Note: the PDK is modified. The flow below ran on ASAP7 with modified .lib files, in which the cells' delays, pin capacitances and power were randomly rescaled. The results are therefore not those of the original ASAP7. The other PDK files (.lef, .gds, wire RC) are unchanged.

`src/rtl/mem_arb_pkg.sv`:
```
// Shared definitions for the two-port memory arbiter: FSM states, owner ids
// and the full-word byte mask used for instruction fetches.
package mem_arb_pkg;

    typedef enum logic [1:0] {
        IDLE = 2'd0,
        BUSY = 2'd1,
        RESP = 2'd2
    } arb_state_e;

    // Owner / grant ids. A single bit is enough for two requesters.
    localparam logic OWN_I = 1'b0;
    localparam logic OWN_D = 1'b1;

    // Fetches always read the whole word.
    localparam logic [3:0] MASK_WORD = 4'hF;

endpackage

```
`src/rtl/rr_arbiter_2.sv`:
```
// Two-way round-robin pick: a lone requester wins, and on a conflict the
// requester that was not granted last time wins. Purely combinational.
module rr_arbiter_2
    import mem_arb_pkg::*;
(
    input  logic i_req_i,
    input  logic d_req_i,
    input  logic last_grant_i,
    output logic grant_o,
    output logic any_o
);

    // Winner selection; grant_o is only meaningful while any_o is high.
    always_comb begin
        any_o   = i_req_i | d_req_i;
        grant_o = OWN_I;
        if (i_req_i && d_req_i) begin
            grant_o = ~last_grant_i;
        end else if (d_req_i) begin
            grant_o = OWN_D;
        end
    end

endmodule

```
`src/rtl/shared_mem_arbiter.sv`:
```
// Shares one single-port memory between the instruction-fetch and load/store
// ports. One transaction in flight at a time, round-robin grants, and a
// watchdog that aborts a transaction the memory never completes.
module shared_mem_arbiter
    import mem_arb_pkg::*;
#(
    parameter int ADDR_W  = 8,
    parameter int DATA_W  = 32,
    parameter int TIMEOUT = 255
) (
    input  logic              clk,
    input  logic              rst,
    input  logic              i_request,
    input  logic [ADDR_W-1:0] i_address,
    output logic              i_valid,
    output logic [DATA_W-1:0] i_data_out,
    input  logic              d_request,
    input  logic              d_we_re,
    input  logic [3:0]        d_mask,
    input  logic [ADDR_W-1:0] d_address,
    input  logic [DATA_W-1:0] d_data_in,
    output logic              d_valid,
    output logic [DATA_W-1:0] d_data_out,
    output logic              m_request,
    output logic              m_we_re,
    output logic [3:0]        m_mask,
    output logic [ADDR_W-1:0] m_address,
    output logic [DATA_W-1:0] m_data_in,
    input  logic              m_valid,
    input  logic [DATA_W-1:0] m_data_out,
    output logic              busy,
    output logic              timeout_err
);

    // Last BUSY cycle allowed before the watchdog fires (counter starts at 0).
    localparam logic [7:0] CNT_LAST = 8'(TIMEOUT - 1);

    arb_state_e        state_q;
    logic              owner_q;
    logic              last_grant_q;
    logic [7:0]        cnt_q;
    logic              i_valid_q;
    logic [DATA_W-1:0] i_data_out_q;
    logic              d_valid_q;
    logic [DATA_W-1:0] d_data_out_q;
    logic              m_request_q;
    logic              m_we_re_q;
    logic [3:0]        m_mask_q;
    logic [ADDR_W-1:0] m_address_q;
    logic [DATA_W-1:0] m_data_in_q;
    logic              busy_q;
    logic              timeout_err_q;

    logic              i_req_masked_d;
    logic              d_req_masked_d;
    logic              grant_d;
    logic              any_d;
    logic [DATA_W-1:0] resp_data_d;

    // The owner being answered must not be re-granted off a request it has
    // not yet had the chance to drop.
    assign i_req_masked_d = i_request & ~((state_q == RESP) & (owner_q == OWN_I));
    assign d_req_masked_d = d_request & ~((state_q == RESP) & (owner_q == OWN_D));

    rr_arbiter_2 u_arb (
        .i_req_i      (i_req_masked_d),
        .d_req_i      (d_req_masked_d),
        .last_grant_i (last_grant_q),
        .grant_o      (grant_d),
        .any_o        (any_d)
    );

    // Stores and watchdog aborts return zero; loads return the memory word.
    assign resp_data_d = (m_valid && !m_we_re_q) ? m_data_out : '0;

    // Transaction FSM with latched memory fields, watchdog and response strobes.
    always_ff @(posedge clk or negedge rst) begin
        if (!rst) begin
            state_q       <= IDLE;
            owner_q       <= OWN_I;
            last_grant_q  <= OWN_D;
            cnt_q         <= '0;
            i_valid_q     <= 1'b0;
            i_data_out_q  <= '0;
            d_valid_q     <= 1'b0;
            d_data_out_q  <= '0;
            m_request_q   <= 1'b0;
            m_we_re_q     <= 1'b0;
            m_mask_q      <= '0;
            m_address_q   <= '0;
            m_data_in_q   <= '0;
            busy_q        <= 1'b0;
            timeout_err_q <= 1'b0;
        end else begin
            case (state_q)
                IDLE: begin
                    if (any_d) begin
                        owner_q      <= grant_d;
                        last_grant_q <= grant_d;
                        cnt_q        <= '0;
                        state_q      <= BUSY;
                        busy_q       <= 1'b1;
                        m_request_q  <= 1'b1;
                        if (grant_d == OWN_I) begin
                            m_we_re_q   <= 1'b0;
                            m_mask_q    <= MASK_WORD;
                            m_address_q <= i_address;
                            m_data_in_q <= '0;
                        end else begin
                            m_we_re_q   <= d_we_re;
                            m_mask_q    <= d_mask;
                            m_address_q <= d_address;
                            m_data_in_q <= d_data_in;
                        end
                    end
                end
                BUSY: begin
                    // m_valid has priority over a watchdog expiry in the same cycle.
                    if (m_valid || (cnt_q == CNT_LAST)) begin
                        state_q     <= RESP;
                        m_request_q <= 1'b0;
                        m_we_re_q   <= 1'b0;
                        m_mask_q    <= '0;
                        m_address_q <= '0;
                        m_data_in_q <= '0;
                        if (!m_valid) begin
                            timeout_err_q <= 1'b1;
                        end
                        if (owner_q == OWN_I) begin
                            i_valid_q    <= 1'b1;
                            i_data_out_q <= resp_data_d;
                        end else begin
                            d_valid_q    <= 1'b1;
                            d_data_out_q <= resp_data_d;
                        end
                    end else begin
                        cnt_q <= cnt_q + 8'd1;
                    end
                end
                RESP: begin
                    state_q      <= IDLE;
                    busy_q       <= 1'b0;
                    i_valid_q    <= 1'b0;
                    i_data_out_q <= '0;
                    d_valid_q    <= 1'b0;
                    d_data_out_q <= '0;
                end
                default: begin
                    state_q <= IDLE;
                end
            endcase
        end
    end

    assign i_valid     = i_valid_q;
    assign i_data_out  = i_data_out_q;
    assign d_valid     = d_valid_q;
    assign d_data_out  = d_data_out_q;
    assign m_request   = m_request_q;
    assign m_we_re     = m_we_re_q;
    assign m_mask      = m_mask_q;
    assign m_address   = m_address_q;
    assign m_data_in   = m_data_in_q;
    assign busy        = busy_q;
    assign timeout_err = timeout_err_q;

endmodule

```
`config.mk`:
```
export PLATFORM = asap7
export DESIGN_NAME = shared_mem_arbiter
export DESIGN_NICKNAME = d
export VERILOG_FILES = /design/src/rtl/mem_arb_pkg.sv /design/src/rtl/rr_arbiter_2.sv /design/src/rtl/shared_mem_arbiter.sv
export SDC_FILE = /design/constraint.sdc
export NUM_CORES = 1
export LEC_CHECK = 0
export ABC_AREA = 1
export BUFFER_PORTS_ARGS = -buffer_cell BUFx4_ASAP7_75t_R
export CAP_MARGIN = 15
export CORE_MARGIN = 1.2
export CORE_UTILIZATION = 54
export CORNER = WC
export DETAILED_ROUTE_END_ITERATION = 8
export PLACE_DENSITY = 0.79
export SYNTH_ARGS = -nofsm -noshare
export SYNTH_HDL_FRONTEND = slang
export SYNTH_SLANG_ARGS = --single-unit
export TNS_END_PERCENT = 100
export WC_NLDM_LIB_FILES = /design/modified/asap7sc7p5t_AO_RVT_SS_nldm_211120.lib /design/modified/asap7sc7p5t_INVBUF_RVT_SS_nldm_220122.lib /design/modified/asap7sc7p5t_OA_RVT_SS_nldm_211120.lib /design/modified/asap7sc7p5t_SIMPLE_RVT_SS_nldm_211120.lib /design/modified/asap7sc7p5t_SEQ_RVT_SS_nldm_220123.lib
```
`constraint.sdc`:
```
# times in ps, capacitances in fF
create_clock -name clk -period 500 [get_ports clk]
set_input_delay 100 -clock clk [delete_from_list [all_inputs] [get_ports clk]]
set_output_delay 100 -clock clk [all_outputs]
set_load 1 [all_outputs]
```
`asap7_excerpts/config.mk`:
```
# Some lines of asap7/config.mk
# A value set with ?= is a default, which the design's own settings replace.
export DONT_USE_CELLS          = *x1p*_ASAP7* *xp*_ASAP7*
export DONT_USE_CELLS          += SDF* ICG*
export PLACE_DENSITY ?= 0.60
export MIN_ROUTING_LAYER       ?= M2
export MIN_CLK_ROUTING_LAYER   ?= M4
export MAX_ROUTING_LAYER       ?= M7
```
`asap7_excerpts/tech.lef`:
```
# Some lines of asap7/lef/asap7_tech_1x_201209.lef
LAYER M1
  TYPE ROUTING ;
  DIRECTION VERTICAL ;
  PITCH 0.036 ;
  WIDTH 0.018 ;
END M1
LAYER M2
  TYPE ROUTING ;
  DIRECTION HORIZONTAL ;
  WIDTH 0.018 ;
  PITCH 0.045 0.036 ;
END M2
LAYER M3
  TYPE ROUTING ;
  DIRECTION VERTICAL ;
  PITCH 0.036 ;
  WIDTH 0.018 ;
END M3
LAYER M4
  TYPE ROUTING ;
  DIRECTION HORIZONTAL ;
  PITCH 0.048 ;
  WIDTH 0.024 ;
END M4
LAYER M5
  TYPE ROUTING ;
  DIRECTION VERTICAL ;
  PITCH 0.048 ;
  WIDTH 0.024 ;
END M5
LAYER M6
  TYPE ROUTING ;
  DIRECTION HORIZONTAL ;
  PITCH 0.064 ;
  WIDTH 0.032 ;
END M6
LAYER M7
  TYPE ROUTING ;
  DIRECTION VERTICAL ;
  PITCH 0.064 ;
  WIDTH 0.032 ;
  TYPE ROUTING ;
  DIRECTION VERTICAL ;
END M7
# Some lines of asap7/lef/asap7sc7p5t_28_R_1x_220121a.lef
SITE asap7sc7p5t
  CLASS CORE ;
  SIZE 0.054 BY 0.270 ;
END asap7sc7p5t
```
`asap7_excerpts/setRC.tcl`:
```
# Some lines of asap7/setRC.tcl
# kohm/um and fF/um, for estimates until the routed wires are extracted.
set_layer_rc -layer M2 -resistance 4.62311E-02 -capacitance 1.84542E-01
set_layer_rc -layer M3 -resistance 3.63251E-02 -capacitance 1.53955E-01
set_layer_rc -layer M4 -resistance 2.03083E-02 -capacitance 1.89434E-01
set_layer_rc -layer M5 -resistance 1.93005E-02 -capacitance 1.71593E-01
set_layer_rc -layer M6 -resistance 1.18619E-02 -capacitance 1.76146E-01
set_layer_rc -layer M7 -resistance 1.25311E-02 -capacitance 1.47030E-01
set_wire_rc -signal -resistance 3.23151E-02 -capacitance 1.73323E-01
set_wire_rc -clock -resistance 5.13971E-02 -capacitance 1.44549E-01
```
`asap7_excerpts/modified/cells.lib`:
```
/* Modified .lib (not the original ASAP7 values) */
/* Excerpt of the modified library that the flow read. Cells: for some kinds of gate, the type with
   the most instances after synthesis (run 1). It also covers part of the worst setup path after
   layout (run 1). Delay tables are given for some arcs of that path, cut to the rows and columns
   near its slews and loads. The other tables are samples, cut to their first index points. All
   files have the units and conditions of the first. Everything else is left out. */
/* /design/modified/asap7sc7p5t_AO_RVT_SS_nldm_211120.lib (modified) */
library (asap7sc7p5t_AO_RVT_SS_nldm_211120) {
  delay_model : table_lookup;
  capacitive_load_unit (1,ff);
  leakage_power_unit : "1pW";
  time_unit : "1ps";
  voltage_unit : "1V";
  nom_voltage : 0.63;
  lu_table_template (delay_template_7x7_x1) {
    variable_1 : input_net_transition;
    variable_2 : total_output_net_capacitance;
  }
  power_lut_template (power_template_7x7_x1) {
    variable_1 : input_transition_time;
    variable_2 : total_output_net_capacitance;
  }
  cell (AOI21x1_ASAP7_75t_R) {
    area : 0.11664;
    leakage_power () {
      value : 1682.16;
    }
    pin (Y) {
      direction : output;
      function : "(!A1 * !B) + (!A2 * !B)";
      timing () {
        related_pin : "A2";
        timing_sense : negative_unate;
        timing_type : combinational;
        cell_fall (delay_template_7x7_x1) {
          index_1 ("20, 40, 80");
          index_2 ("1.44, 2.88, 5.76");
          values ( \
            "19.295, 26.1204, 39.6248", \
            "24.1189, 31.7286, 45.321", \
            "31.4875, 40.6305, 56.2636" \
          );
        }
      }
      internal_power () {
        related_pin : "B";
        when : "(!A1 * !A2)";
        rise_power (power_template_7x7_x1) {
          index_1 ("5, 10");
          index_2 ("0.36, 0.72, 1.44");
          values ( \
            "0.206672, 0.209202, 0.211664", \
            "0.20311, 0.204452, 0.207935" \
          );
        }
      }
    }
    pin (A1) {
      direction : input;
      capacitance : 0.967683;
    }
    pin (A2) {
      direction : input;
      capacitance : 0.832231;
    }
    pin (B) {
      direction : input;
      capacitance : 1.00237;
    }
  }
}
/* /design/modified/asap7sc7p5t_INVBUF_RVT_SS_nldm_220122.lib (modified) */
library (asap7sc7p5t_INVBUF_RVT_SS_nldm_211120) {
  lu_table_template (delay_template_7x7_x1) {
    variable_1 : input_net_transition;
    variable_2 : total_output_net_capacitance;
  }
  power_lut_template (power_template_7x7_x1) {
    variable_1 : input_transition_time;
    variable_2 : total_output_net_capacitance;
  }
  cell (BUFx3_ASAP7_75t_R) {
    area : 0.08748;
    leakage_power () {
      value : 2234.79;
    }
    pin (Y) {
      direction : output;
      function : "A";
      timing () {
        related_pin : "A";
        timing_sense : positive_unate;
        timing_type : combinational;
        cell_fall (delay_template_7x7_x1) {
          index_1 ("40, 80");
          index_2 ("5.76, 11.52, 23.04");
          values ( \
            "62.2062, 75.7017, 101.108", \
            "77.2801, 91.0769, 116.632" \
          );
        }
      }
    }
    pin (A) {
      direction : input;
      capacitance : 0.658232;
    }
  }
  cell (INVx1_ASAP7_75t_R) {
    area : 0.04374;
    leakage_power () {
      value : 763.731;
    }
    pin (Y) {
      direction : output;
      function : "!A";
      internal_power () {
        related_pin : "A";
        rise_power (power_template_7x7_x1) {
          index_1 ("5, 10");
          index_2 ("0.72, 1.44");
          values ( \
            "0.0786203, 0.079834", \
            "0.0763728, 0.0781028" \
          );
        }
      }
    }
    pin (A) {
      direction : input;
      capacitance : 0.509314;
    }
  }
  cell (INVx2_ASAP7_75t_R) {
    area : 0.05832;
    pin (Y) {
      direction : output;
      function : "!A";
      timing () {
        related_pin : "A";
        timing_sense : negative_unate;
        timing_type : combinational;
        cell_fall (delay_template_7x7_x1) {
          index_1 ("20, 40, 80, 160");
          index_2 ("2.88, 5.76, 11.52");
          values ( \
            "16.292, 23.0969, 36.6005", \
            "22.1476, 30.5648, 44.1632", \
            "30.294, 42.0073, 59.0167", \
            "41.0194, 57.4872, 81.6239" \
          );
        }
      }
    }
    pin (A) {
      direction : input;
      capacitance : 0.976237;
    }
  }
}
/* /design/modified/asap7sc7p5t_OA_RVT_SS_nldm_211120.lib (modified) */
library (asap7sc7p5t_OA_RVT_SS_nldm_211120) {
  lu_table_template (delay_template_7x7_x1) {
    variable_1 : input_net_transition;
    variable_2 : total_output_net_capacitance;
  }
  cell (OAI21x1_ASAP7_75t_R) {
    area : 0.11664;
    leakage_power () {
      value : 1641.92;
    }
    pin (Y) {
      direction : output;
      function : "(!A1 * !A2) + (!B)";
      timing () {
        related_pin : "A1";
        timing_sense : negative_unate;
        timing_type : combinational;
        cell_rise (delay_template_7x7_x1) {
          index_1 ("5, 10");
          index_2 ("0.72, 1.44, 2.88");
          values ( \
            "24.7838, 32.4528, 47.5552", \
            "27.0976, 34.7301, 49.9411" \
          );
        }
      }
    }
    pin (A1) {
      direction : input;
      capacitance : 0.966546;
    }
    pin (A2) {
      direction : input;
      capacitance : 0.821905;
    }
    pin (B) {
      direction : input;
      capacitance : 1.09751;
    }
  }
}
/* /design/modified/asap7sc7p5t_SIMPLE_RVT_SS_nldm_211120.lib (modified) */
library (asap7sc7p5t_SIMPLE_RVT_SS_nldm_211120) {
  lu_table_template (delay_template_7x7_x1) {
    variable_1 : input_net_transition;
    variable_2 : total_output_net_capacitance;
  }
  cell (AND2x2_ASAP7_75t_R) {
    area : 0.08748;
    pin (Y) {
      direction : output;
      function : "(A * B)";
      timing () {
        related_pin : "A";
        timing_sense : positive_unate;
        timing_type : combinational;
        cell_fall (delay_template_7x7_x1) {
          index_1 ("20, 40");
          index_2 ("1.44, 2.88, 5.76");
          values ( \
            "34.9035, 39.6551, 47.6741", \
            "42.3114, 47.0452, 55.0957" \
          );
        }
      }
    }
    pin (A) {
      direction : input;
      capacitance : 0.389322;
    }
    pin (B) {
      direction : input;
      capacitance : 0.426638;
    }
  }
  cell (AND3x1_ASAP7_75t_R) {
    area : 0.08748;
    leakage_power () {
      value : 949.914;
    }
    pin (Y) {
      direction : output;
      function : "(A * B * C)";
    }
    pin (A) {
      direction : input;
      capacitance : 0.477341;
    }
    pin (B) {
      direction : input;
      capacitance : 0.444686;
    }
    pin (C) {
      direction : input;
      capacitance : 0.443998;
    }
  }
  cell (NAND2x1_ASAP7_75t_R) {
    area : 0.08748;
    leakage_power () {
      value : 1407.46;
    }
    pin (Y) {
      direction : output;
      function : "(!A) + (!B)";
    }
    pin (A) {
      direction : input;
      capacitance : 1.02664;
    }
    pin (B) {
      direction : input;
      capacitance : 1.02613;
    }
  }
  cell (NAND2x2_ASAP7_75t_R) {
    area : 0.1458;
    pin (Y) {
      direction : output;
      function : "(!A) + (!B)";
      timing () {
        related_pin : "B";
        timing_sense : negative_unate;
        timing_type : combinational;
        cell_rise (delay_template_7x7_x1) {
          index_1 ("10, 20");
          index_2 ("1.44, 2.88, 5.76");
          values ( \
            "15.6561, 21.1067, 31.4233", \
            "19.477, 24.7456, 35.3053" \
          );
        }
      }
    }
    pin (A) {
      direction : input;
      capacitance : 1.98825;
    }
    pin (B) {
      direction : input;
      capacitance : 2.12115;
    }
  }
  cell (NOR2x1_ASAP7_75t_R) {
    area : 0.08748;
    leakage_power () {
      value : 1501.31;
    }
    pin (Y) {
      direction : output;
      function : "(!A * !B)";
      timing () {
        related_pin : "A";
        timing_sense : negative_unate;
        timing_type : combinational;
        cell_rise (delay_template_7x7_x1) {
          index_1 ("5, 10");
          index_2 ("0.72, 1.44");
          values ( \
            "22.451, 29.9376", \
            "25.0786, 32.6209" \
          );
        }
      }
    }
    pin (A) {
      direction : input;
      capacitance : 1.10944;
    }
    pin (B) {
      direction : input;
      capacitance : 1.12767;
    }
  }
  cell (TIEHIx1_ASAP7_75t_R) {
    area : 0.04374;
    leakage_power () {
      value : 0.778679;
    }
    pin (H) {
      direction : output;
      function : "1";
    }
  }
}
/* /design/modified/asap7sc7p5t_SEQ_RVT_SS_nldm_220123.lib (modified) */
library (asap7sc7p5t_SEQ_RVT_SS_nldm_220123) {
  lu_table_template (delay_template_7x7) {
    variable_1 : input_net_transition;
    variable_2 : total_output_net_capacitance;
  }
  power_lut_template (passive_power_template_7x1) {
    variable_1 : input_transition_time;
  }
  cell (DFFASRHQNx1_ASAP7_75t_R) {
    area : 0.37908;
    leakage_power () {
      value : 3603.95;
    }
    pin (QN) {
      direction : output;
      function : "IQN";
      timing () {
        related_pin : "CLK";
        timing_sense : non_unate;
        timing_type : rising_edge;
        cell_rise (delay_template_7x7) {
          index_1 ("20, 40, 80");
          index_2 ("1.44, 2.88, 5.76");
          values ( \
            "75.756, 87.2143, 106.181", \
            "81.6396, 93.0954, 112.069", \
            "90.9041, 102.362, 121.336" \
          );
        }
      }
    }
    pin (CLK) {
      direction : input;
      capacitance : 0.416623;
      internal_power () {
        when : "(!D * !RESETN * !SETN * !QN)";
        rise_power (passive_power_template_7x1) {
          index_1 ("5, 10, 20");
          values ( \
            "0.133729, 0.132738, 0.13117" \
          );
        }
      }
    }
    pin (D) {
      direction : input;
      capacitance : 0.506699;
    }
    pin (RESETN) {
      direction : input;
      capacitance : 0.675864;
    }
    pin (SETN) {
      direction : input;
      capacitance : 0.985354;
    }
    ff (IQN,IQNN) {
      clear : "!SETN";
      clocked_on : "CLK";
      next_state : "!D";
      preset : "!RESETN";
    }
  }
}
```
The following results are with the modified .lib, not the original.
Cells and area after synthesis (run 1), for the excerpt's cell types
{"cell": "INVx1", "count": 165, "area_um2": 7.217}
{"cell": "DFFASRHQNx1", "count": 126, "area_um2": 47.764}
{"cell": "AOI21x1", "count": 111, "area_um2": 12.947}
{"cell": "AND3x1", "count": 68, "area_um2": 5.949}
{"cell": "NAND2x1", "count": 25, "area_um2": 2.187}
{"cell": "BUFx3", "count": 13, "area_um2": 1.137}
{"cell": "AND2x2", "count": 9, "area_um2": 0.787}
{"cell": "INVx2", "count": 9, "area_um2": 0.525}
{"cell": "OAI21x1", "count": 5, "area_um2": 0.583}
{"cell": "NAND2x2", "count": 4, "area_um2": 0.583}
{"cell": "NOR2x1", "count": 1, "area_um2": 0.087}
{"cell": "TIEHIx1", "count": 1, "area_um2": 0.044}
{"cell": "other types (16)", "count": 158, "area_um2": 17.175}
{"cell": "all cells", "count": 695, "area_um2": 96.986}

Cell delays on the worst setup path of the routed design (run 1)
Extracted parasitics: loads include the wires, and delays are computed at the effective capacitance, not at the whole load.
{"block": "layout_launch", "path_kind": "reg-to-reg", "launch_clock_arrival_ps": 180.1}
{"cell": "DFFASRHQNx1", "arc": "CLK to QN", "edge_in_out": "rise to rise", "input_wire_delay_ps": 0.0, "input_transition_ps": 31.4, "fanout": 3, "load_fF": 3.39, "cell_delay_ps": 93.8}
{"cell": "INVx2", "arc": "A to Y", "edge_in_out": "rise to fall", "input_wire_delay_ps": 0.4, "input_transition_ps": 59.9, "fanout": 4, "load_fF": 3.34, "cell_delay_ps": 27.7}
{"cell": "AND2x2", "arc": "A to Y", "edge_in_out": "fall to fall", "input_wire_delay_ps": 0.2, "input_transition_ps": 30.3, "fanout": 3, "load_fF": 2.66, "cell_delay_ps": 42.7}
{"cell": "AND2x4", "arc": "A to Y", "edge_in_out": "fall to fall", "input_wire_delay_ps": 0.1, "input_transition_ps": 21.7, "fanout": 2, "load_fF": 3.13, "cell_delay_ps": 34.8}
{"cell": "NAND2x2", "arc": "B to Y", "edge_in_out": "fall to rise", "input_wire_delay_ps": 0.2, "input_transition_ps": 15.7, "fanout": 4, "load_fF": 3.53, "cell_delay_ps": 25.4}
{"cell": "AOI21x1", "arc": "A2 to Y", "edge_in_out": "rise to fall", "input_wire_delay_ps": 0.3, "input_transition_ps": 39.3, "fanout": 2, "load_fF": 3.09, "cell_delay_ps": 32.3}
{"cell": "BUFx3", "arc": "A to Y", "edge_in_out": "fall to fall", "input_wire_delay_ps": 0.4, "input_transition_ps": 42.3, "fanout": 12, "load_fF": 11.96, "cell_delay_ps": 76.5}
{"cell": "AOI21x1", "arc": "A2 to Y", "edge_in_out": "fall to rise", "input_wire_delay_ps": 0.9, "input_transition_ps": 66.7, "fanout": 1, "load_fF": 1.06, "cell_delay_ps": 31.4}
{"cell": "AOI21x1", "arc": "B to Y", "edge_in_out": "rise to fall", "input_wire_delay_ps": 0.0, "input_transition_ps": 37.9, "fanout": 1, "load_fF": 0.77, "cell_delay_ps": 20.3}
{"cell": "BUFx2", "arc": "A to Y", "edge_in_out": "fall to fall", "input_wire_delay_ps": 0.1, "input_transition_ps": 23.4, "fanout": 1, "load_fF": 0.79, "cell_delay_ps": 43.3}
{"cell": "INVx1", "arc": "A to Y", "edge_in_out": "fall to rise", "input_wire_delay_ps": 0.1, "input_transition_ps": 15.8, "fanout": 1, "load_fF": 0.67, "cell_delay_ps": 13.0}
{"block": "layout_capture", "arrival_ps": 624.0, "required_ps": 648.9, "path_slack_ps": 24.9}

The following results are with the modified .lib, not the original.
==> flow_summary.toml, run 1 <==
[synthesis]
synth_compound_area_frac = 0.2628
ys_seq_elements = 126
synth_area_per_cell_um2 = 0.1395
synth_comb_area_leader = "compound AO/OA/AOI/OAI gates"
syn-instance-count = 695
synth_top_area_frac = 0.4925
yosys.area_share.simple = 0.1143
post_synth_main_area_contributors = "DFFASRHQNx1 (49%), AOI21x1 (13%), AO21x2 (7.7%)"
yosysTopAreaCell = "DFFASRHQNx1"
synth_area_um2 = 96.99
yosys.area_share.xor_xnor = 0
async_flop_share = 1.000
yosys_most_used_dff = "DFFASRHQNx1"
yosysWarnings = 1
yosysSeqAreaShare = 0.4925
synthAdderAreaFrac = 0
yosysUniqueCellTypes = 28

[cells_and_area]
multi_input_area_um2 = 36.58
seq_area_um2 = 47.76
layout.cells.most_common = "BUFx4"
n_fill_cell = 873
final_cells = 1213
syn2layout_area_growth_pct = 40.02
finalNetCount = 1193
final_cell_area_um2 = 135.8
diodes = 0
final_cell_mix = "BUFx4 (203), INVx1 (165), DFFASRHQNx1 (126), TIEHIx1 (126), AOI21x1 (111)"
drive_above_1_share = 0.4063

[clock_tree]
cts-root-buf = "BUFx4"
insertion_delay_ps = 180
path_clk_slew_ps = 31
cts_made_buffers = 17
h-tree-depth = 4
cts.sinks = 126
postCtsSetupRepairBufs = 0
cts_tree = "built"
cts_buffer_depth = 2

[floorplanning]
core_um2 = 176.5
die-area_um2 = 249.7
start_util = 0.5496
ioPinCount = 204
rows = 49
die_y_um = 15.80
die_w_um = 15.80

[worst_setup_path]
cp_max_fo = 12
cp_top_family = "buffers and inverters"
path_cells = "INVx2 > AND2x2 > AND2x4 > NAND2x2 > AOI21x1 > BUFx3 > AOI21x1 > AOI21x1 > BUFx2 > INVx1"
crit_path_start_kind = "flip-flop"
crit_required_ps = 649
ff2ff_setup_slack_ps = 25
worstRegToRegCells = 10
slowest_stage = "DFFASRHQNx1"
critical_path_buf_inv_count = 4
cp-end-kind = "flip-flop"
rr_endpoint = "m_address[3]$_DFFE_PN0P_"
r2r-start = "cnt_q[5]$_DFFE_PN0P_"
crit_type = "reg -> reg"
crit_top_cell = "AOI21x1"
arrival_ps = 624
worst_path_largest_cell_delay_ps = 94

[route]
wire_per_inst_um = 1.878
drc = 0
drt_iter0_markers = 152
route.m3.wl_mm = 1.152
wl_m4_um = 246
routed_wl_mm = 2.278
antenna_left = 0
num_vias = 7673
drt_pre_antenna_iters = 4
wl_m2_um = 727
viasPerCell = 6.326

[power_and_ir_drop]
max-vdd-ir-drop_mv = 3.391
p_per_area_nw_per_um2 = 8828
power_uw = 1199
leakage_uw = 1.370

[worst_hold_path]
hold_path_class = "in -> reg"
min_to = "d_data_out[1]$_DFFE_PN0P_"
min_path_cells = 3
worstHoldStart = "m_data_out[1]"

[timing]
period_share = 0.9502
setup_viol = 0
final.setup.tns_ps = 0
fin_skew_ps = 11.48
tightestPinTransition_ps = 215.2
fmax_ghz = 2.105
rsz0062_at_grt = "no"
hold_violations = 0
finalCriticalPeriod_ps = 475.1
slew_violations = 0
max_slew_margin = 0.3275

[grt]
grt_pass1_wl_mm = 3.550
grt_overflow = 0
first_global_vias = 7123
grt_usage = 0.1114
grt_max_degree = 50

[flow_run]
drv_cap = 0

[place]
globalplace.congestion = 0.5890
place_area_um2 = 123.9
dp.cells = 1099
numPortBuffers = 203
dp_hpwl_mm = 1.621

[status]
status = "finished, final reports clean"
[worst register-to-register path: stages, from the launching register on]
cell and delay (ps):
DFFASRHQNx1 94, INVx2 28, AND2x2 43, AND2x4 35
NAND2x2 26, AOI21x1 33, BUFx3 77, AOI21x1 32
AOI21x1 20, BUFx2 43, INVx1 13
[cells in the mapped netlist (all sizes together), types with 2 or more instances]
cell	n
AOI22	2
AND2	16
OA21	3
INV	179
AO21	103
AND3	69
OAI21	5
DFFASRHQN	126
NAND2	29
AO31	4
AOI211	2
AOI21	111
BUF	42
[cells by family after synthesis]
group / after synthesis
AOI/OAI and AO/OA: 230
buffers and inverters: 221
DFF: 126
and+or+nand+nor: 117
other: 1
[state kept, by name, indices dropped and copies added, names as in the netlist]
signal and cells:
m_mask 4, m_request 1, timeout_err 1, d_valid 1, m_data_in 32, d_data_out 32
busy 1, cnt_q 8, i_data_out 32, m_address 8, owner_q 1, last_grant_q 1
i_valid 1, m_we_re 1, state_q 2
[cell type report]
cell class                 count  share of cell area
tap                           98             0.02104
timing repair buffer         306              0.2153
tie                          126             0.04058
sequential                   126              0.3517
inverter                     179             0.05991
clock inverter                 5            0.002684
multi-input combinational    347              0.2694
clock buffer                  26             0.03940
[how the worst max path moves through the flow]
stage / to / depth (start not counted) / slack [ps] / from
CTS: m_address[1]$_DFFE_PN0P_ / 10 / 10 / cnt_q[5]$_DFFE_PN0P_
global route: m_address[1]$_DFFE_PN0P_ / 10 / 7 / cnt_q[5]$_DFFE_PN0P_
detailed placement: i_data_out[24]$_DFFE_PN0P_ / 9 / 23 / m_valid
finish: m_address[3]$_DFFE_PN0P_ / 10 / 25 / cnt_q[5]$_DFFE_PN0P_
global placement: i_data_out[25]$_DFFE_PN0P_ / 9 / 27 / m_valid
floorplan: d_data_out[21]$_DFFE_PN0P_ / 9 / 73 / state_q[0]$_DFFE_PN0P_
[through the flow]
step,hold slack [ps],utilization,setup slack [ps]
6_report,9.079,0.7696,24.88
5_1_grt,0.004885,0.7696,7.174
4_1_cts,0.2069,0.7628,9.886
2_1_floorplan,63.58,-,73.22
3_3_place_gp,72.07,0.7021,27.24
3_5_place_dp,73.84,0.7021,22.59
[per-layer routing]
layer  vias up  global-route usage  part of all wire
M7           -                   0                 0
M6           0                   0                 0
M5           0             0.04752             0.067
M4         159             0.02868              0.11
M3         581              0.2278              0.51
M2        4060              0.2431              0.32
M1        2873                   -                 -
[where the power goes]
group	switching [µW]	total, µW	internal, µW
registers	56.9	270	213
logic	332	657	324
clock network	95.1	272	177
total	484	1200	713
[what timing repair did]
| item | CTS | global route |
|---|---|---|
| hold endpoints to repair | 107 | 26 |
| endpoints found under the setup margin | 0 | 6 |
| hold buffers | 67 | 16 |
(Power assumes the default switching activity.)
==> inputs of run 2 (changes only) <==
CORE_UTILIZATION = 55   (was 54)
PLACE_DENSITY = 0.8   (was 0.79)
SYNTH_HIERARCHICAL = 1   (was not set)
SYNTH_MINIMUM_KEEP_SIZE = 0   (was not set)
The following results are with the modified .lib, not the original.
==> run 2 against run 1 <==
Against the previous run:
- the flow now finishes with violations (setup timing)
- global-route usage shrank 0.081 points
- die area grew 4.6%
- wire length grew 1.9%
==> flow_summary.toml, run 2 <==
[status]
status = "complete, but fails checks"
violations = "setup timing"

[floorplanning]
die_y_um = 16.16
rows = 50
start_util = 0.5644
ioPinCount = 204
die_w_um = 16.16
die-area_um2 = 261.0
core_um2 = 184.4

[synthesis]
yosys_most_used_dff = "DFFASRHQNx1"
synth_top_area_frac = 0.4588
synth_area_per_cell_um2 = 0.1308
synthTopCellsByCount = "INVx1 (177), DFFASRHQNx1 (126), AOI21x1 (111)"
yosysMostFrequentCell = "INVx1"
synth_area_um2 = 104.1
yosysWarnings = 33
yosysTopAreaCell = "DFFASRHQNx1"
syn-instance-count = 796
async_flop_share = 1.000
post_synth_main_area_contributors = "DFFASRHQNx1 (46%), AOI21x1 (12%), INVx1 (7.4%)"
ys_seq_elements = 126
yosysUniqueCellTypes = 26
yosysSeqAreaShare = 0.4588

[timing]
final.setup.tns_ps = -60.37
finalCriticalPeriod_ps = 504.9
fin_skew_ps = 12.23
rsz0062_at_grt = "yes"
setup_viol = 24
hold_violations = 0
period_share = 1.010
hold_slack_ps = 10.96
fin_ws_ps = -4.856
slew_violations = 0
max_slew_margin = 0.3352
fmax_ghz = 1.981
tightestPinTransition_ps = 212.7

[worst_setup_path]
cp-end-kind = "flip-flop"
r2r-start = "state_q[1]$_DFFE_PN0P_"
crit_required_ps = 650
slowest_stage = "DFFASRHQNx1"
path_cells = "INVx4 > NAND2x2 > OA21x2 > INVx2 > NAND2x2 > INVx2 > AND3x1 > AOI21x1 > BUFx6f > AOI21x1 > INVx2 > NAND2x2"
crit_type = "reg -> reg"
cp_max_fo = 19
arrival_ps = 655
worst_path_largest_cell_delay_ps = 103
crit_path_start_kind = "flip-flop"
crit_start = "state_q[1]$_DFFE_PN0P_"

[cells_and_area]
finalNetCount = 1265
drive_above_1_share = 0.4226
final_util = 0.7762
layout.cells.most_common = "BUFx4"
diodes = 0
syn2layout_area_growth_pct = 37.52
final_cell_mix = "BUFx4 (203), INVx1 (139), DFFASRHQNx1 (126), TIEHIx1 (126), AOI21x1 (111)"
final_cell_area_um2 = 143.2

[grt]
first_global_vias = 7598
grt_pass1_wl_mm = 3.726
grt_overflow = 0
grt_usage = 0.1106
grt_max_degree = 51

[power_and_ir_drop]
leakage_uw = 1.529
p_per_area_nw_per_um2 = 8814
max-vdd-ir-drop_mv = 4.073

[route]
routed_wl_mm = 2.322
drt_pre_antenna_iters = 4
viasPerCell = 6.141
drt_iter0_markers = 188
wire_per_inst_um = 1.803
num_vias = 7909
drc = 0
antenna_left = 0

[place]
globalplace.congestion = 0.5699
place_area_um2 = 133.1
dp_hpwl_mm = 1.713
numPortBuffers = 203
dpl_worst_slack_ps = 5.221

[clock_tree]
cts_tree = "built"
insertion_delay_ps = 181
h-tree-depth = 4
cts-root-buf = "BUFx4"
cts_buffer_depth = 2
cts_made_buffers = 17
cts.sinks = 126
path_clk_slew_ps = 32

[worst_hold_path]
hold_path_class = "in -> reg"
worstHoldStart = "i_address[7]"

[flow_run]
drv_cap = 0
==> run 2: changes by cell type in the layout (fill, tap and decap cells not counted), sizes merged, moves of 2 or more <==
cell	change
AO31	-4
OR2	+4
AOI22	+13
OAI21	-3
INV	+51
BUF	-27
NAND2	+11
AND2	+41
AO21	-22
AND3	+6
AOI211	-2
==> run 2: logic make-up after synthesis <==
group	Yosys count	synth area share
AO/OA/AOI/OAI	213	0.2196
XOR/XNOR	1	0.001541
buffers and inverters	274	0.1471
flip-flops	126	0.4588
other	1	0.0004202
AND/OR/NAND/NOR	181	0.1725
==> run 2: worst max-delay path: cells and delay by family, from the launching register on <==
family	cells	cell delay (ps)
buffers and inverters	5	140
AO/OA/AOI/OAI	3	129
flip-flops	1	103
AND/OR/NAND/NOR	4	93
==> run 2: power by group <==
| part | total, µW | leakage [µW] | switching [µW] | internal (µW) |
|---|---|---|---|---|
| registers | 274 | 0.233 | 62.1 | 212 |
| clock network | 276 | 0.0999 | 104 | 171 |
| logic | 712 | 1.20 | 379 | 332 |
==> run 2: timing repair <==
action / 4_1_cts / 5_1_grt
setup buffers: 0 / 2
endpoints found under the hold margin: 114 / 4
setup endpoints to repair: 26 / 73
pin swaps: 0 / 1
hold buffers: 40 / 4
==> run 2: final cells by class <==
class | instances | area [µm²]
clock inverter | 11 | 1.254
timing repair buffer | 284 | 28.40
fill | 981 | 41.28
tie | 126 | 5.511
clock buffer | 21 | 4.855
tap | 100 | 2.916
multi-input combinational | 395 | 41.19
inverter | 225 | 11.27
sequential | 126 | 47.76
==> run 2: worst paths after layout <==
kind | cells past startpoint | to | slack, ps
hold reg to reg | 1 | cnt_q[6]$_DFFE_PN0P_ | 72
max in group asynchronous | 5 | m_data_in[24]$_DFFE_PN0P_ | 332
setup / recovery | 12 | m_data_in[10]$_DFFE_PN0P_ | -5
setup reg to reg | 12 | m_data_in[10]$_DFFE_PN0P_ | -5
min in group asynchronous | 4 | last_grant_q$_DFFE_PN1P_ | 14
hold / removal | 4 | m_address[7]$_DFFE_PN0P_ | 11
==> run 2: metrics by stage <==
step           power [µW]  std cells
2_1_floorplan       769.3        921
3_3_place_gp        971.0       1210
3_5_place_dp        980.0       1210
4_1_cts              1262       1282
5_1_grt              1320       1288
6_report             1262       1288
==> run 2: per-layer routing <==
| layer | wire, µm | GRT usage | part of all wire | vias to the layer above |
|---|---|---|---|---|
| M4 | 261 | 0.03588 | 0.11 | 137 |
| M2 | 731 | 0.2318 | 0.31 | 4153 |
| M3 | 1194 | 0.2320 | 0.51 | 556 |
| M6 | 0 | 0 | 0 | 0 |
| M7 | 0 | 0 | 0 | - |
| M1 | - | - | - | 3063 |
| M5 | 134 | 0.04118 | 0.058 | 0 |
==> inputs of run 3 (changes only) <==
clock period = 595 ps   (was 500 ps; I/O delays follow)
The following results are with the modified .lib, not the original.
==> run 3 against run 2 <==
Against the previous run:
- the run now ends clean
- utilization shrank 3.8 points
- sequential power shrank 15%
- global-route usage decreased by 0.49 points
- clock power down 28%
- power decreased by 21%
- combinational power is 21% lower
- first-iteration DRC count down 18%
- setup slack gained 55 ps
- non-clock buffer count down 61
- maximum frequency shrank 7.3%
- critical path type unchanged
==> flow_summary.toml, run 3 (same netlist as run 2, synthesis figures left out) <==
[status]
status = "finished, final reports clean"

[power_and_ir_drop]
intPower_uw = 556.5
swShare = 0.4398
max-vdd-ir-drop_mv = 2.963
p_sw_uw = 438.0
seq_power_share = 0.232
pwr-share-comb = 0.569
clockPowerShare = 0.199
p_per_area_nw_per_um2 = 7320
leakage_uw = 1.425
power_uw = 996.0

[worst_setup_path]
cp_top_family = "buffers and inverters"
slowest_stage = "DFFASRHQNx1"
crit_path_start_kind = "flip-flop"
worst_path_largest_cell_delay_ps = 110
r2r-start = "state_q[1]$_DFFE_PN0P_"
ff2ff_setup_slack_ps = 50
cp-end-kind = "flip-flop"
crit_top_cell = "NAND2x2"
worstRegToRegCells = 12
rr_endpoint = "m_data_in[30]$_DFFE_PN0P_"
path_cells = "INVx4 > NAND2x2 > OA21x2 > INVx2 > NAND2x2 > INVx1 > AND3x1 > AOI21x1 > BUFx6f > AOI21x1 > INVx2 > NAND2x2"
arrival_ps = 693
cp_max_fo = 33
critical_path_buf_inv_count = 5
crit_type = "reg -> reg"
crit_required_ps = 743

[clock_tree]
cts-root-buf = "BUFx4"
path_clk_slew_ps = 30
postCtsSetupRepairBufs = 0
cts_made_buffers = 17
cts_tree = "built"
cts_buffer_depth = 2
h-tree-depth = 4
insertion_delay_ps = 179
cts.sinks = 126

[grt]
grt_pass1_wl_mm = 3.609
grt_overflow = 0
grt_max_degree = 93
grt_usage = 0.1057
first_global_vias = 7235

[floorplanning]
rows = 50
core_um2 = 184.4
die_w_um = 16.16
die_y_um = 16.16
start_util = 0.5644
die-area_um2 = 261.0
ioPinCount = 204

[cells_and_area]
final_cell_area_um2 = 136.1
layout.cells.most_common = "BUFx4"
finalNetCount = 1204
diodes = 0
multi_input_area_um2 = 41.10
drive_above_1_share = 0.3835
syn2layout_area_growth_pct = 30.70
final_util = 0.7377
seq_area_um2 = 47.76
final_cell_mix = "BUFx4 (203), INVx1 (146), DFFASRHQNx1 (126), TIEHIx1 (126), AOI21x1 (111)"
n_fill_cell = 1004

[route]
drt_iter0_markers = 154
viasPerCell = 6.283
antenna_left = 0
drc = 0
drt_pre_antenna_iters = 4
wire_per_inst_um = 1.827
num_vias = 7691
routed_wl_mm = 2.236

[timing]
max_slew_margin = 0.06757
period_share = 0.9156
fmax_ghz = 1.836
rsz0062_at_grt = "no"
fin_skew_ps = 11.32
hold_violations = 0
tightestPinTransition_ps = 298.4
finalCriticalPeriod_ps = 544.8
setup_viol = 0
fin_ws_ps = 50.22
slew_violations = 0

[place]
globalplace.congestion = 0.5497
dp_hpwl_mm = 1.641
numPortBuffers = 203
place_area_um2 = 131.2
dpl_worst_slack_ps = 61.73

[worst_hold_path]
hold_path_class = "in -> async"

[flow_run]
drv_cap = 0
==> run 3: power groups by stage <==
stage | registers (µW) | clock network [µW] | logic, µW
after floorplan | 226 | 0 | 416
after CTS | 232 | 200 | 572
after global routing | 237 | 206 | 599
final | 232 | 198 | 566
after detailed placement | 234 | 0 | 570
after global placement | 233 | 0 | 564
==> run 3: routing by layer <==
metal | up-vias | routed length, µm | GRT usage
M7 | - | 0 | 0
M6 | 0 | 0 | 0
M5 | 0 | 129 | 0.03762
M4 | 138 | 245 | 0.03141
M3 | 551 | 1121 | 0.2161
M2 | 4064 | 739 | 0.2325
M1 | 2938 | - | -
==> run 3: what timing repair did <==
item / 4_1_cts / 5_1_grt
hold buffers: 1 / 0
hold endpoints to repair: 5 / 0
gates resized for setup: 0 / 0
==> run 3: cell type report <==
| type | instances | share of cell area |
|---|---|---|
| clock buffers | 25 | 0.03354 |
| clock inverters | 4 | 0.001822 |
| inverters | 225 | 0.08187 |
| multi-input cells | 395 | 0.3021 |
| flip-flops and latches | 126 | 0.3510 |
| well taps | 100 | 0.02143 |
| tie cells | 126 | 0.04051 |
| repair buffers | 223 | 0.1677 |
==> run 3: worst max path at each step <==
| stage | depth (start not counted) | from | slack (ps) | end |
|---|---|---|---|---|
| 6_report | 12 | state_q[1]$_DFFE_PN0P_ | 50 | m_data_in[30]$_DFFE_PN0P_ |
| 5_1_grt | 11 | state_q[1]$_DFFE_PN0P_ | 23 | m_address[1]$_DFFE_PN0P_ |
| 4_1_cts | 11 | state_q[1]$_DFFE_PN0P_ | 53 | m_address[1]$_DFFE_PN0P_ |
| 3_5_place_dp | 11 | state_q[1]$_DFFE_PN0P_ | 62 | m_address[1]$_DFFE_PN0P_ |
| 3_3_place_gp | 9 | m_valid | 64 | m_address[7]$_DFFE_PN0P_ |
| 2_1_floorplan | 15 | state_q[1]$_DFFE_PN0P_ | -28 | m_data_in[10]$_DFFE_PN0P_ |
==> run 3: metrics by stage <==
| step | hold slack (ps) | setup TNS (ps) | instances |
|---|---|---|---|
| floorplan | 69.92 | -834.1 | 921 |
| global placement | 74.24 | 0 | 1194 |
| detailed placement | 72.75 | 0 | 1194 |
| CTS | 17.47 | 0 | 1224 |
| global route | 12.34 | 0 | 1224 |
| finish | 16.64 | 0 | 1224 |
